[src/rtl/sobel_pkg.sv]
// sobel_pkg: shared FSM states, default operand width and Sobel kernel weights
package sobel_pkg;
    typedef enum logic {IDLE, CALC} state_t;
    localparam int DEF_WIDTH = 32;
    localparam int W_ZERO = 0;
    localparam int W_ONE  = 1;
    localparam int W_TWO  = 2;
endpackage

[src/rtl/mult_shift_add_core.sv]
// mult_shift_add_core: shift-add datapath with 2*WIDTH accumulator and early-out multiplier view
module mult_shift_add_core
    import sobel_pkg::*;
#(
    parameter int WIDTH = DEF_WIDTH
) (
    input  logic               clk,
    input  logic               rst,
    input  logic               i_load,
    input  logic               i_step,
    input  logic [WIDTH-1:0]   i_mcand,
    input  logic [WIDTH-1:0]   i_mplr,
    output logic [2*WIDTH-1:0] o_acc_next,
    output logic [WIDTH-1:0]   o_mplr_next
);
    logic [2*WIDTH-1:0] r_acc, r_mcand;
    logic [WIDTH-1:0]   r_mplr;

    assign o_acc_next  = r_acc + (r_mplr[0] ? r_mcand : '0);
    assign o_mplr_next = r_mplr >> 1;

    always_ff @(posedge clk) begin
        if (rst) begin
            r_acc   <= '0;
            r_mcand <= '0;
            r_mplr  <= '0;
        end else if (i_load) begin
            r_acc   <= '0;
            r_mcand <= (2*WIDTH)'(i_mcand);
            r_mplr  <= i_mplr;
        end else if (i_step) begin
            r_acc   <= o_acc_next;
            r_mcand <= r_mcand << 1;
            r_mplr  <= o_mplr_next;
        end
    end
endmodule

[src/rtl/sobel_mult_seq.sv]
// sobel_mult_seq: multi-cycle multiplier custom instruction with 0/1/2 single-cycle fast path
module sobel_mult_seq
    import sobel_pkg::*;
#(
    parameter int WIDTH  = DEF_WIDTH,
    parameter bit SIGNED = 1'b0
) (
    input  logic             clk,
    input  logic             reset,
    input  logic             clk_en,
    input  logic             start,
    input  logic             n,
    input  logic [WIDTH-1:0] dataa,
    input  logic [WIDTH-1:0] datab,
    output logic [WIDTH-1:0] result,
    output logic             done
);
    localparam int PW = 2 * WIDTH;
    state_t           r_state, w_state_next;
    logic             r_done, r_n, r_sign;
    logic [WIDTH-1:0] r_result, w_mag_a, w_mag_b, w_mplr_next, w_fast_res, w_calc_res;
    logic [PW-1:0]    w_ext_a, w_ext_b, w_fast_prod, w_fast_signed, w_acc_next, w_calc_signed;
    logic             w_sign, w_fast, w_go, w_step, w_calc_end;

    assign w_mag_a = (SIGNED && dataa[WIDTH-1]) ? -dataa : dataa;
    assign w_mag_b = (SIGNED && datab[WIDTH-1]) ? -datab : datab;
    assign w_sign  = SIGNED && (dataa[WIDTH-1] ^ datab[WIDTH-1]);
    assign w_ext_a = PW'(w_mag_a);
    assign w_ext_b = PW'(w_mag_b);
    assign w_fast  = (w_mag_a <= WIDTH'(W_TWO)) || (w_mag_b <= WIDTH'(W_TWO));
    // One magnitude is a kernel weight, so the product is a select/shift of the other
    assign w_fast_prod = (w_mag_a == WIDTH'(W_ZERO) || w_mag_b == WIDTH'(W_ZERO)) ? '0 :
                         (w_mag_a == WIDTH'(W_ONE)) ? w_ext_b :
                         (w_mag_a == WIDTH'(W_TWO)) ? w_ext_b << 1 :
                         (w_mag_b == WIDTH'(W_ONE)) ? w_ext_a : w_ext_a << 1;
    assign w_fast_signed = w_sign ? -w_fast_prod : w_fast_prod;
    assign w_fast_res    = n ? w_fast_signed[PW-1:WIDTH] : w_fast_signed[WIDTH-1:0];

    assign w_go          = clk_en && start && r_state == IDLE;
    assign w_step        = clk_en && r_state == CALC;
    assign w_calc_end    = w_step && w_mplr_next == '0;
    assign w_calc_signed = r_sign ? -w_acc_next : w_acc_next;
    assign w_calc_res    = r_n ? w_calc_signed[PW-1:WIDTH] : w_calc_signed[WIDTH-1:0];

    mult_shift_add_core #(.WIDTH(WIDTH)) u_core (
        .clk         (clk),
        .rst         (reset),
        .i_load      (w_go && !w_fast),
        .i_step      (w_step),
        .i_mcand     (w_mag_a),
        .i_mplr      (w_mag_b),
        .o_acc_next  (w_acc_next),
        .o_mplr_next (w_mplr_next)
    );

    always_comb begin
        w_state_next = r_state;
        if (r_state == IDLE)
            w_state_next = (start && !w_fast) ? CALC : IDLE;
        else
            w_state_next = (w_mplr_next == '0) ? IDLE : CALC;
    end

    always_ff @(posedge clk) begin
        if (reset) begin
            r_state  <= IDLE;
            r_done   <= 1'b0;
            r_result <= '0;
            r_n      <= 1'b0;
            r_sign   <= 1'b0;
        end else if (clk_en) begin
            r_state <= w_state_next;
            r_done  <= (w_go && w_fast) || w_calc_end;
            if (w_go && w_fast)
                r_result <= w_fast_res;
            else if (w_calc_end)
                r_result <= w_calc_res;
            if (w_go) begin
                r_n    <= n;
                r_sign <= w_sign;
            end
        end
    end

    assign result = r_result;
    assign done   = r_done;
endmodule

[config.mk]
export PLATFORM = ihp-sg13g2
export DESIGN_NAME = sobel_mult_seq
export DESIGN_NICKNAME = d
export VERILOG_FILES = /design/src/rtl/sobel_pkg.sv /design/src/rtl/mult_shift_add_core.sv /design/src/rtl/sobel_mult_seq.sv
export SDC_FILE = /design/constraint.sdc
export NUM_CORES = 1
export LEC_CHECK = 0
export BUFFER_PORTS_ARGS = -buffer_cell sg13g2_buf_2
export CORE_MARGIN = 24
export CORE_UTILIZATION = 53
export CTS_CLUSTER_DIAMETER = 100
export CTS_CLUSTER_SIZE = 4
export DETAILED_ROUTE_END_ITERATION = 7
export PLACE_DENSITY = 0.74
export SLEW_MARGIN = 25
export SYNTH_ARGS = -nofsm -noshare
export SYNTH_HDL_FRONTEND = slang
export SYNTH_SLANG_ARGS = --single-unit
export TNS_END_PERCENT = 30
[constraint.sdc]
create_clock -name clk -period 2.31 [get_ports clk]
set_input_delay 0.3465 -clock clk [delete_from_list [all_inputs] [get_ports clk]]
set_output_delay 0.3465 -clock clk [all_outputs]
set_load 0.05 [all_outputs]
==> impl_metrics.ini, run 1 <==
[cells_and_area]
diodes = 0
syn2layout_area_growth_pct = 21.1
fin_util_pct = 65.9
fillers = 3323
layout_commonest_cell = buf_1
final_cell_count_no_fill = 3462
fin_nets = 3530
multi_input_area_mm2 = 0.0211
layout-drive-gt1-share_pct = 10.5
final_cell_mix = buf_1 (578), nand2_1 (344), o21ai_1 (291), a21oi_1 (254), nor2_1 (224)
seq_area_mm2 = 0.00958

[synthesis]
ys.flop_type = dfrbpq_1
synth-seq-cells = 195
ys_warn_count = 1
ys_types = 36
avgSynthCellArea_um2 = 12.2
netlist_instances = 2757
syn_area_mm2 = 0.0336
yosysSeqAreaShare_pct = 28.4

[hold_path]
worstHoldPathType = input port to register
hold_end = u_core.r_mcand[29]
hp-start = dataa[29]
whs_path_depth = 3

[detailed_routing]
ant_nets = 0
drtIter0Drc = 2206
vias = 22800
drt_first_pass_iters = 5
viasPerCell = 6.59
wl_per_cell_um = 28.3
routed_wl_um = 98000
drc = 0

[power_and_ir_drop]
switchingPower_w = 0.00175
vdd_ir_drop_max_uv = 5820
power_density_mw_per_mm2 = 215
p_leak_nw = 1500
p_int_w = 0.00698
p_comb_share_pct = 8.6
switching_share_pct = 20.1
clkPwrFrac_pct = 37.4
seqPwrFrac_pct = 54.0

[timing]
drv_fanout = 1
layout_min_cycle_time_ns = 2.66
relSlewSlack_pct = 82.7
setup_viol = 62
finalSetupTns_ns = -10.30
min_period_over_period_pct = 115
drv_slew = 0
rsz0062_at_grt = true
whs_ns = 0.181
final.setup.worst_slack_ns = -0.354
fmax_mhz = 375
skew_ns = 0.0109
worstMarginPinSlew_ns = 0.434
hold_viol = 0

[setup_path]
arrival_ns = 2.93
ff2ff_path_depth = 17
worstReg2RegEnd = u_core.r_acc[63]
crit_slowest_cell = or4_1
slowest_delay_ns = 0.24
reg2reg_from = u_core.r_mcand[1]
cpLargestDelayFamily = compound AO/OA/AOI/OAI gates
cp_num_buf_inv = 5
end_kind = register
crit_chain = a22oi_1 -> buf_2 -> nor4_2 -> o21ai_1 -> o21ai_1 -> buf_1 -> a221oi_1 -> buf_2 -> or4_1 -> buf_1 -> a21o_2 -> a221oi_1 -> buf_2 -> nand3_1 -> and4_1 -> a221oi_1 -> mux2_1
r2r_slack_ns = -0.35
required_ns = 2.57
worstPathMaxFanout = 4
crit_type = register to register
critPathLaunchType = register

[clock_tree]
cts_sinks = 195
clk-insertion-delay-late_ns = 0.38
cts_tree = built
clk_pin_slew_worst_paths_ns = 0.03
ctsHtreeMaxLevel = 5
cts_buffers = 49
cts_root_buf = buf_8
hold_buffers = 0
max-clock-path-buffers = 3

[placement]
io_buffers = 101
dpl.cell_count = 3339
hpwl_um = 78400
place_ws_ns = -0.290
gp_congestion = 0.613

[floorplanning]
dieArea_mm2 = 0.0899
row_count = 65
die_h_um = 300
num_io_pins = 102
die_w_um = 300
core_mm2 = 0.0618
start_util_pct = 54.4
tap_cells = 0

[status]
violations = fanout limit, setup timing
outcome = complete, but fails checks

[global_route]
grt_pass1_vias = 21500
grt_use_total_pct = 13.9
grt_start_max_net_pins = 17
grt-ovfl-total = 0
grt_pass1_wl_um = 147000
antenna_found_initial = 0

[run]
max_cap_violations = 0
## registers in the layout (all words and copies together) (netlist names)
name / flops
u_core.r_acc: 64
u_core.r_mcand: 64
result: 32
u_core.r_mplr: 32
done: 1
r_n: 1
r_state: 1
## cells in the mapped netlist (all sizes together) (24+ instances only)
| library cell | count | area, um^2 |
|---|---|---|
| xnor2 | 73 | 1060 |
| nand4 | 24 | 261 |
| mux2 | 32 | 581 |
| nand2 | 347 | 2520 |
| nor4 | 46 | 566 |
| nor2 | 231 | 1680 |
| inv | 71 | 388 |
| dfrbpq | 195 | 9550 |
| and2 | 63 | 572 |
| nand3 | 91 | 826 |
| a21oi | 277 | 2520 |
| a21o | 44 | 559 |
| xor2 | 70 | 1020 |
| nor2b | 118 | 1070 |
| nand2b | 59 | 535 |
| a221oi | 62 | 900 |
| a22oi | 141 | 1530 |
| nor3 | 73 | 670 |
| buf | 343 | 2940 |
| o21ai | 291 | 2640 |
| or2 | 39 | 354 |
## power by group through the flow
stage                     Clock [W]  Combinational [W]  Sequential (W)
after global placement            0           0.000696         0.00476
final                       0.00327           0.000750         0.00472
after CTS                   0.00328           0.000721         0.00472
after detailed placement          0           0.000711         0.00476
after global routing        0.00343           0.000809         0.00472
after floorplan                   0           0.000423         0.00473
## worst max-delay path by stage
stage                                 start          endpoint  slack, ns  cells after the start
after floorplan             u_core.r_acc[2]  u_core.r_acc[63]       0.02                     17
after global placement      u_core.r_acc[1]        result[19]      -0.18                     16
after detailed placement    u_core.r_acc[1]        result[19]      -0.29                     16
after CTS                 u_core.r_mcand[1]        result[19]      -0.20                     15
after global routing      u_core.r_mcand[4]        result[19]      -0.50                     16
final                     u_core.r_mcand[1]  u_core.r_acc[63]      -0.35                     17
## logic make-up after synthesis
logic type,after synthesis,share of synthesized area [%]
AND/OR/NAND/NOR,1157,29.5
AO/OA/AOI/OAI,815,24.2
buffers and inverters,414,9.91
flip-flops,195,28.4
XOR/XNOR,143,6.18
multiplexers,32,1.73
other,1,0.0216
## area by class of cell
type	count	share of cell area (%)
Multi-Input combinational cell	2147	51.8
Sequential cell	195	23.5
Clock inverter	3	0.0401
Clock buffer	49	3.70
Tie cell	195	3.48
Timing Repair Buffer	802	16.4
Inverter	71	0.954
## metrics by stage
step,power [W],cell area [um^2]
after floorplan,0.00515,35000
after global placement,0.00545,38100
after detailed placement,0.00547,38100
after CTS,0.00871,40300
after global routing,0.00896,40700
final,0.00874,40700
## timing repair
| action | 4_1_cts | 5_1_grt |
|---|---|---|
| endpoints found under the setup margin | 44 | 77 |
| gates resized for setup | 50 | 65 |
| setup buffers | 57 | 24 |
| pin swaps | 71 | 72 |
## per-layer routing
metal,part of all wire [%],track usage [%],wire (um),vias to the layer above
Metal5,0.45,0,441,-
Metal4,11,2.19,11000,61
Metal3,43,22.0,42600,1507
Metal2,45,32.8,43900,10400
Metal1,-,-,-,10900
## worst reg2reg max path, stage by stage, from the launching register on
cell and delay, ns:
dfrbpq_2 0.20, a22oi_1 0.08, buf_2 0.11, nor4_2 0.15, o21ai_1 0.12, o21ai_1 0.17, buf_1 0.12, a221oi_1 0.08
buf_2 0.10, or4_1 0.24, buf_1 0.09, a21o_2 0.16, a221oi_1 0.21, buf_2 0.16, nand3_1 0.12, and4_1 0.11
a221oi_1 0.16, mux2_1 0.19
No activity file was read; power rests on OpenSTA's default activity.
==> run 2: changes to the inputs <==
--- a/config.mk
+++ b/config.mk
@@ -6,12 +6,13 @@
 export NUM_CORES = 1
 export LEC_CHECK = 0
 export BUFFER_PORTS_ARGS = -buffer_cell sg13g2_buf_2
+export CORE_ASPECT_RATIO = 0.8
 export CORE_MARGIN = 24
-export CORE_UTILIZATION = 53
+export CORE_UTILIZATION = 49
 export CTS_CLUSTER_DIAMETER = 100
 export CTS_CLUSTER_SIZE = 4
 export DETAILED_ROUTE_END_ITERATION = 7
-export PLACE_DENSITY = 0.74
+export PLACE_DENSITY = 0.69
 export SLEW_MARGIN = 25
 export SYNTH_ARGS = -nofsm -noshare
 export SYNTH_HDL_FRONTEND = slang
==> run 2 against run 1 <==
Global-route usage down 1.1 points. Largest power group unchanged. Worst setup slack better by 0.059 ns. Maximum frequency up 2.3%. Cell count up 1.4%. Critical path depth up 1. Sequential share of layout area down 0.69 points. Sequential cell count unchanged. Combinational power up 5.2%. Largest cell class unchanged. Worst hold slack better by 0.058 ns. Non-clock buffer count up 49. The flow still finishes with violations (fanout limit, setup timing). Register-to-register slack better by 0.06 ns. Die area up 7.0%.
==> impl_metrics.ini, run 2 (synthesized netlist as in run 1, its figures left out) <==
[status]
outcome = complete, but fails checks
violations = fanout limit, setup timing

[detailed_routing]
wl_per_cell_um = 28.2
drc = 0
drtIter0Drc = 1556
routed_wl_um = 99000
vias = 22700
ant_nets = 0
viasPerCell = 6.45
drt_first_pass_iters = 5

[run]
max_cap_violations = 0

[setup_path]
critPathLaunchType = register
end_kind = register
worstPathMaxFanout = 3
required_ns = 2.48
arrival_ns = 2.77
crit_type = register to register

[placement]
hpwl_um = 79400
dpl_cell_area_mm2 = 0.0385
gp_congestion = 0.553
io_buffers = 101

[power_and_ir_drop]
power_density_mw_per_mm2 = 237
vdd_ir_drop_max_uv = 7780
p_leak_nw = 1800
power_w = 0.00992

[cells_and_area]
syn2layout_area_growth_pct = 24.5
layout_commonest_cell = buf_1
fin_util_pct = 62.0
final_cell_mix = buf_1 (592), nand2_1 (343), o21ai_1 (291), a21oi_1 (248), nor2_1 (223)
fin_nets = 3579
final_area_mm2 = 0.0418
seq_area_mm2 = 0.00957
largestRegisters = u_core.r_acc: 64 flops, u_core.r_mcand: 64 flops
diodes = 0
fillers = 3785
layout-drive-gt1-share_pct = 10.9
multi_input_area_mm2 = 0.0210

[floorplanning]
core_mm2 = 0.0675
die_w_um = 341
dieArea_mm2 = 0.0962
tap_cells = 0
num_io_pins = 102
die_h_um = 282
start_util_pct = 49.8
row_count = 61

[clock_tree]
hold_buffers = 0
ctsHtreeMaxLevel = 5
cts_buffers = 49
max-clock-path-buffers = 3
clk-insertion-delay-late_ns = 0.30
cts_tree = built
cts_sinks = 195
cts_root_buf = buf_16
clk_pin_slew_worst_paths_ns = 0.02

[global_route]
grt_pass1_vias = 21300
grt_start_max_net_pins = 17
grt_use_total_pct = 12.9
grt-ovfl-total = 0
antenna_found_initial = 0
grt_pass1_wl_um = 147000

[timing]
drv_fanout = 1
min_period_over_period_pct = 113
layout_min_cycle_time_ns = 2.60
drv_slew = 0
fmax_mhz = 384
skew_ns = 0.0167
worstMarginPinSlew_ns = 0.523
relSlewSlack_pct = 79.1
rsz0062_at_grt = true
setup_viol = 64
final.setup.worst_slack_ns = -0.295
hold_viol = 0
whs_ns = 0.239

[hold_path]
worstHoldPathType = input port to register
==> run 2: where the power goes <==
group | internal, W | switching (W)
sequential | 0.00467 | 0.0000554
combinational | 0.000275 | 0.000513
clock | 0.00308 | 0.00133
==> run 2: final timing paths <==
kind,from,to,slack [ns],depth (start not counted)
worst max register to register,u_core.r_mcand[3],result[7],-0.29,18
worst min-delay path,reset,result[29],0.24,2
worst min register to register,result[12],result[12],0.30,2
worst max-delay path,u_core.r_mcand[3],result[7],-0.29,18
==> run 2: layout make-up <==
class,instances,share of cell area [%]
clock buffers,49,5.31
repair buffers,851,17.2
clock inverters,3,0.0390
flip-flops and latches,195,22.9
tie cells,195,3.38
multi-input cells,2147,50.3
inverters,71,0.936
==> run 2: what timing repair did <==
item                                    CTS  global route
resized for setup                        47            63
setup buffers                            56            33
pin swaps                                57            93
endpoints found under the setup margin   58            80
==> run 2: per-layer routing <==
metal	routed length, um	GRT usage (%)	vias to the layer above	share of wire, %
Metal1	-	-	10900	-
Metal2	46000	30.3	10500	46
Metal3	45200	21.5	1215	46
Metal4	7630	0.544	26	7.7
Metal5	188	0.00353	-	0.19
==> run 2: per-stage QoR <==
stage               worst slack [ns]  setup TNS, ns  instances
finish                        -0.295          -8.88       3511
global route                  -0.452         -19.69       3511
CTS                           -0.171          -2.65       3487
detailed placement            -0.456          -7.59       3383
global placement              -0.378          -4.11       3381
floorplan                     0.0175              0       2951
==> run 2: critical path, stage by stage (launching register included) <==
cell and delay [ns]:
dfrbpq_2 0.19, xnor2_1 0.11, buf_2 0.10, nor4_2 0.15, o21ai_1 0.14, o21ai_1 0.14, a221oi_1 0.11, buf_2 0.11
or4_1 0.28, buf_1 0.13, a221oi_1 0.22, buf_2 0.14, o21ai_1 0.09, buf_1 0.11, a21oi_2 0.09, nor3_1 0.05
nand3b_1 0.11, buf_4 0.12, a21oi_1 0.07
==> run 3: changes to the inputs <==
--- a/config.mk
+++ b/config.mk
@@ -16,5 +16,6 @@
 export SLEW_MARGIN = 25
 export SYNTH_ARGS = -nofsm -noshare
 export SYNTH_HDL_FRONTEND = slang
+export SYNTH_HIERARCHICAL = 1
 export SYNTH_SLANG_ARGS = --single-unit
 export TNS_END_PERCENT = 30
==> run 3 against run 2 <==
Worst hold slack gained 0.011 ns. Routed wire length shrank 9.5%. The run still ends with fanout limit, setup timing unresolved. Sequential power about the same.
==> impl_metrics.ini, run 3 <==
[status]
outcome = complete, but fails checks
violations = fanout limit, setup timing

[placement]
dpl.cell_count = 3322
gp_congestion = 0.557
place_ws_ns = -0.602
hpwl_um = 71100
io_buffers = 101

[power_and_ir_drop]
vdd_ir_drop_max_uv = 9180
p_leak_nw = 1850
power_density_mw_per_mm2 = 240

[setup_path]
cp_num_buf_inv = 7
cpLargestDelayFamily = simple AND/OR/NAND/NOR gates
path_common_cell = o21ai_1
crit_type = register to register
crit_chain = buf_8 -> buf_16 -> o21ai_1 -> nand3_1 -> buf_1 -> o21ai_1 -> nand3_1 -> buf_4 -> inv_4 -> nand3b_1 -> nor4_2 -> buf_2 -> buf_1 -> nor2_2 -> o21ai_1 -> a221oi_1 -> xor2_1 -> xnor2_1 -> mux2_1 -> a21oi_2 -> a221oi_1
cp.depth = 21
critPathLaunchType = register
worstPathMaxFanout = 6
end_kind = register
arrival_ns = 3.10
ff2ff_path_depth = 21
required_ns = 2.46
slowest_delay_ns = 0.24
crit_slowest_cell = nand3_1

[clock_tree]
cts_buffers = 49
cts_tree = built
clk_pin_slew_worst_paths_ns = 0.02
cts_sinks = 195
max-clock-path-buffers = 3
cts_root_buf = buf_16
ctsHtreeMaxLevel = 5
clk-insertion-delay-late_ns = 0.30

[timing]
skew_ns = 0.00445
layout_min_cycle_time_ns = 2.95
drv_slew = 0
relSlewSlack_pct = 78.6
finalSetupTns_ns = -21.32
fmax_mhz = 339
setup_viol = 73
drv_fanout = 1
rsz0062_at_grt = true
final.setup.worst_slack_ns = -0.641
min_period_over_period_pct = 128
hold_viol = 0
worstMarginPinSlew_ns = 0.536

[synthesis]
yosysMostFrequentCell = nand2_1
yosysSeqAreaShare_pct = 28.2
synthSimpleGateAreaFrac_pct = 27.3
netlist_instances = 2645
synth_top_area_share_pct = 28.2
avgSynthCellArea_um2 = 12.8
yosysTopAreaCell = dfrbpq_1
synth_compound_area_share_pct = 19.6
ys_warn_count = 4
ys.flop_type = dfrbpq_1
syn_area_mm2 = 0.0339
synth-seq-cells = 195
synth_comb_area_leader = simple AND/OR/NAND/NOR gates
ys_types = 39
synth_xor_area_share_pct = 6.43
synthMuxAreaShare_pct = 6.27
ys_top_cells_by_area = dfrbpq_1 (28%), nand2_1 (7.7%), o21ai_1 (6.6%)
synth_common_cells = nand2_1 (358), o21ai_1 (246), a21oi_1 (229)

[detailed_routing]
wl_per_cell_um = 25.9
metal3_length_um = 41700
metal2_length_um = 41900
ant_nets = 0
vias = 21100
drc = 0
viasPerCell = 6.10
top_layer = Metal5
routed_wl_um = 89600
dr_wl_metal4_um = 5670
drtIter0Drc = 1325
drt_first_pass_iters = 5

[floorplanning]
die_w_um = 342
dieArea_mm2 = 0.0969
die_h_um = 283
core_mm2 = 0.0677
start_util_pct = 50.0
row_count = 61
num_io_pins = 102
tap_cells = 0

[hold_path]
whs_path_depth = 3
worstHoldPathType = input port to register

[cells_and_area]
fillers = 3719
final_cell_count_no_fill = 3454
fin_nets = 3521
largestRegisters = u_core/r_acc: 64 flops, u_core/r_mcand: 64 flops
diodes = 0
multi_input_area_mm2 = 0.0205
final_cell_mix = buf_1 (684), nand2_1 (355), o21ai_1 (246), nor2_1 (212), a21oi_1 (202)
seq_area_mm2 = 0.00956
layout-drive-gt1-share_pct = 10.7
layout_commonest_cell = buf_1
syn2layout_area_growth_pct = 22.8

[global_route]
grt_pass1_vias = 20600
grt-ovfl-total = 0
grt_use_total_pct = 11.8
grt_start_max_net_pins = 17
grt_pass1_wl_um = 136000
antenna_found_initial = 0

[run]
max_cap_violations = 0
## run 3: cell count changes after synthesis, moves of 24 or more
cell      previous run  this run
mux2_1              32       117
a21oi_1            276       229
nand2b_1            59        21
buf_8                9        33
o21ai_1            291       246
a22oi_1            141       106
## run 3: cells by family (layout without fill, tap and decap cells)
family,after synthesis,after routing
AO/OA/AOI/OAI,666,666
XOR/XNOR,150,150
buffers and inverters,435,1051
flip-flops,195,195
multiplexers,117,117
other,3,196
AND/OR/NAND/NOR,1079,1079
## run 3: per-stage QoR
stage	cell area, um^2	hold WS [ns]	total power (W)	utilization [%]
finish	41600	0.250	0.0100	61.4
global route	41600	0.215	0.0102	61.4
CTS	41200	0.211	0.00998	60.8
detailed placement	38300	0.299	0.00557	56.5
global placement	38300	0.294	0.00554	56.5
floorplan	35300	0.296	0.00529	-
## run 3: worst register-to-register path: stages (launching register included)
cell	delay, ns
dfrbpq_2	0.21
buf_8	0.10
buf_16	0.08
o21ai_1	0.04
nand3_1	0.13
buf_1	0.09
o21ai_1	0.06
nand3_1	0.24
buf_4	0.15
inv_4	0.03
nand3b_1	0.18
nor4_2	0.21
buf_2	0.15
buf_1	0.08
nor2_2	0.05
o21ai_1	0.14
a221oi_1	0.13
xor2_1	0.17
xnor2_1	0.17
mux2_1	0.16
a21oi_2	0.07
a221oi_1	0.15
## run 3: metal layers
layer | global-route usage [%] | vias to the layer above
Metal5 | 0.0880 | -
Metal4 | 0.568 | 19
Metal3 | 20.2 | 948
Metal2 | 26.8 | 9582
Metal1 | - | 10500
## run 3: layout make-up
type	instances	share of cell area, %
Timing Repair Buffer	907	17.8
Clock inverter	3	0.0392
Sequential cell	195	23.0
Tie cell	196	3.42
Multi-Input combinational cell	2012	49.2
Inverter	91	1.21
Clock buffer	50	5.36
## run 3: report_power, final
group          switching, W  internal (W)
logic              0.000516      0.000328
registers         0.0000612       0.00468
clock network       0.00133       0.00308
total               0.00191       0.00809
## run 3: what timing repair did
item                                    in CTS  in global routing
setup buffers                               62                 26
hold buffers                                 0                  0
cloned                                       0                  0
pin swaps                                   93                 86
endpoints found under the setup margin      60                 76
resized for setup                           39                 61
hold endpoints to repair                     0                  0
## run 3: path summary, 6_finish.rpt
check	start	end	slack [ns]
max	u_core/r_mplr[0]	result[25]	-0.64
min	datab[15]	u_core/r_mplr[15]	0.25
max reg2reg	u_core/r_mplr[0]	result[25]	-0.64
min reg2reg	result[6]	result[6]	0.31
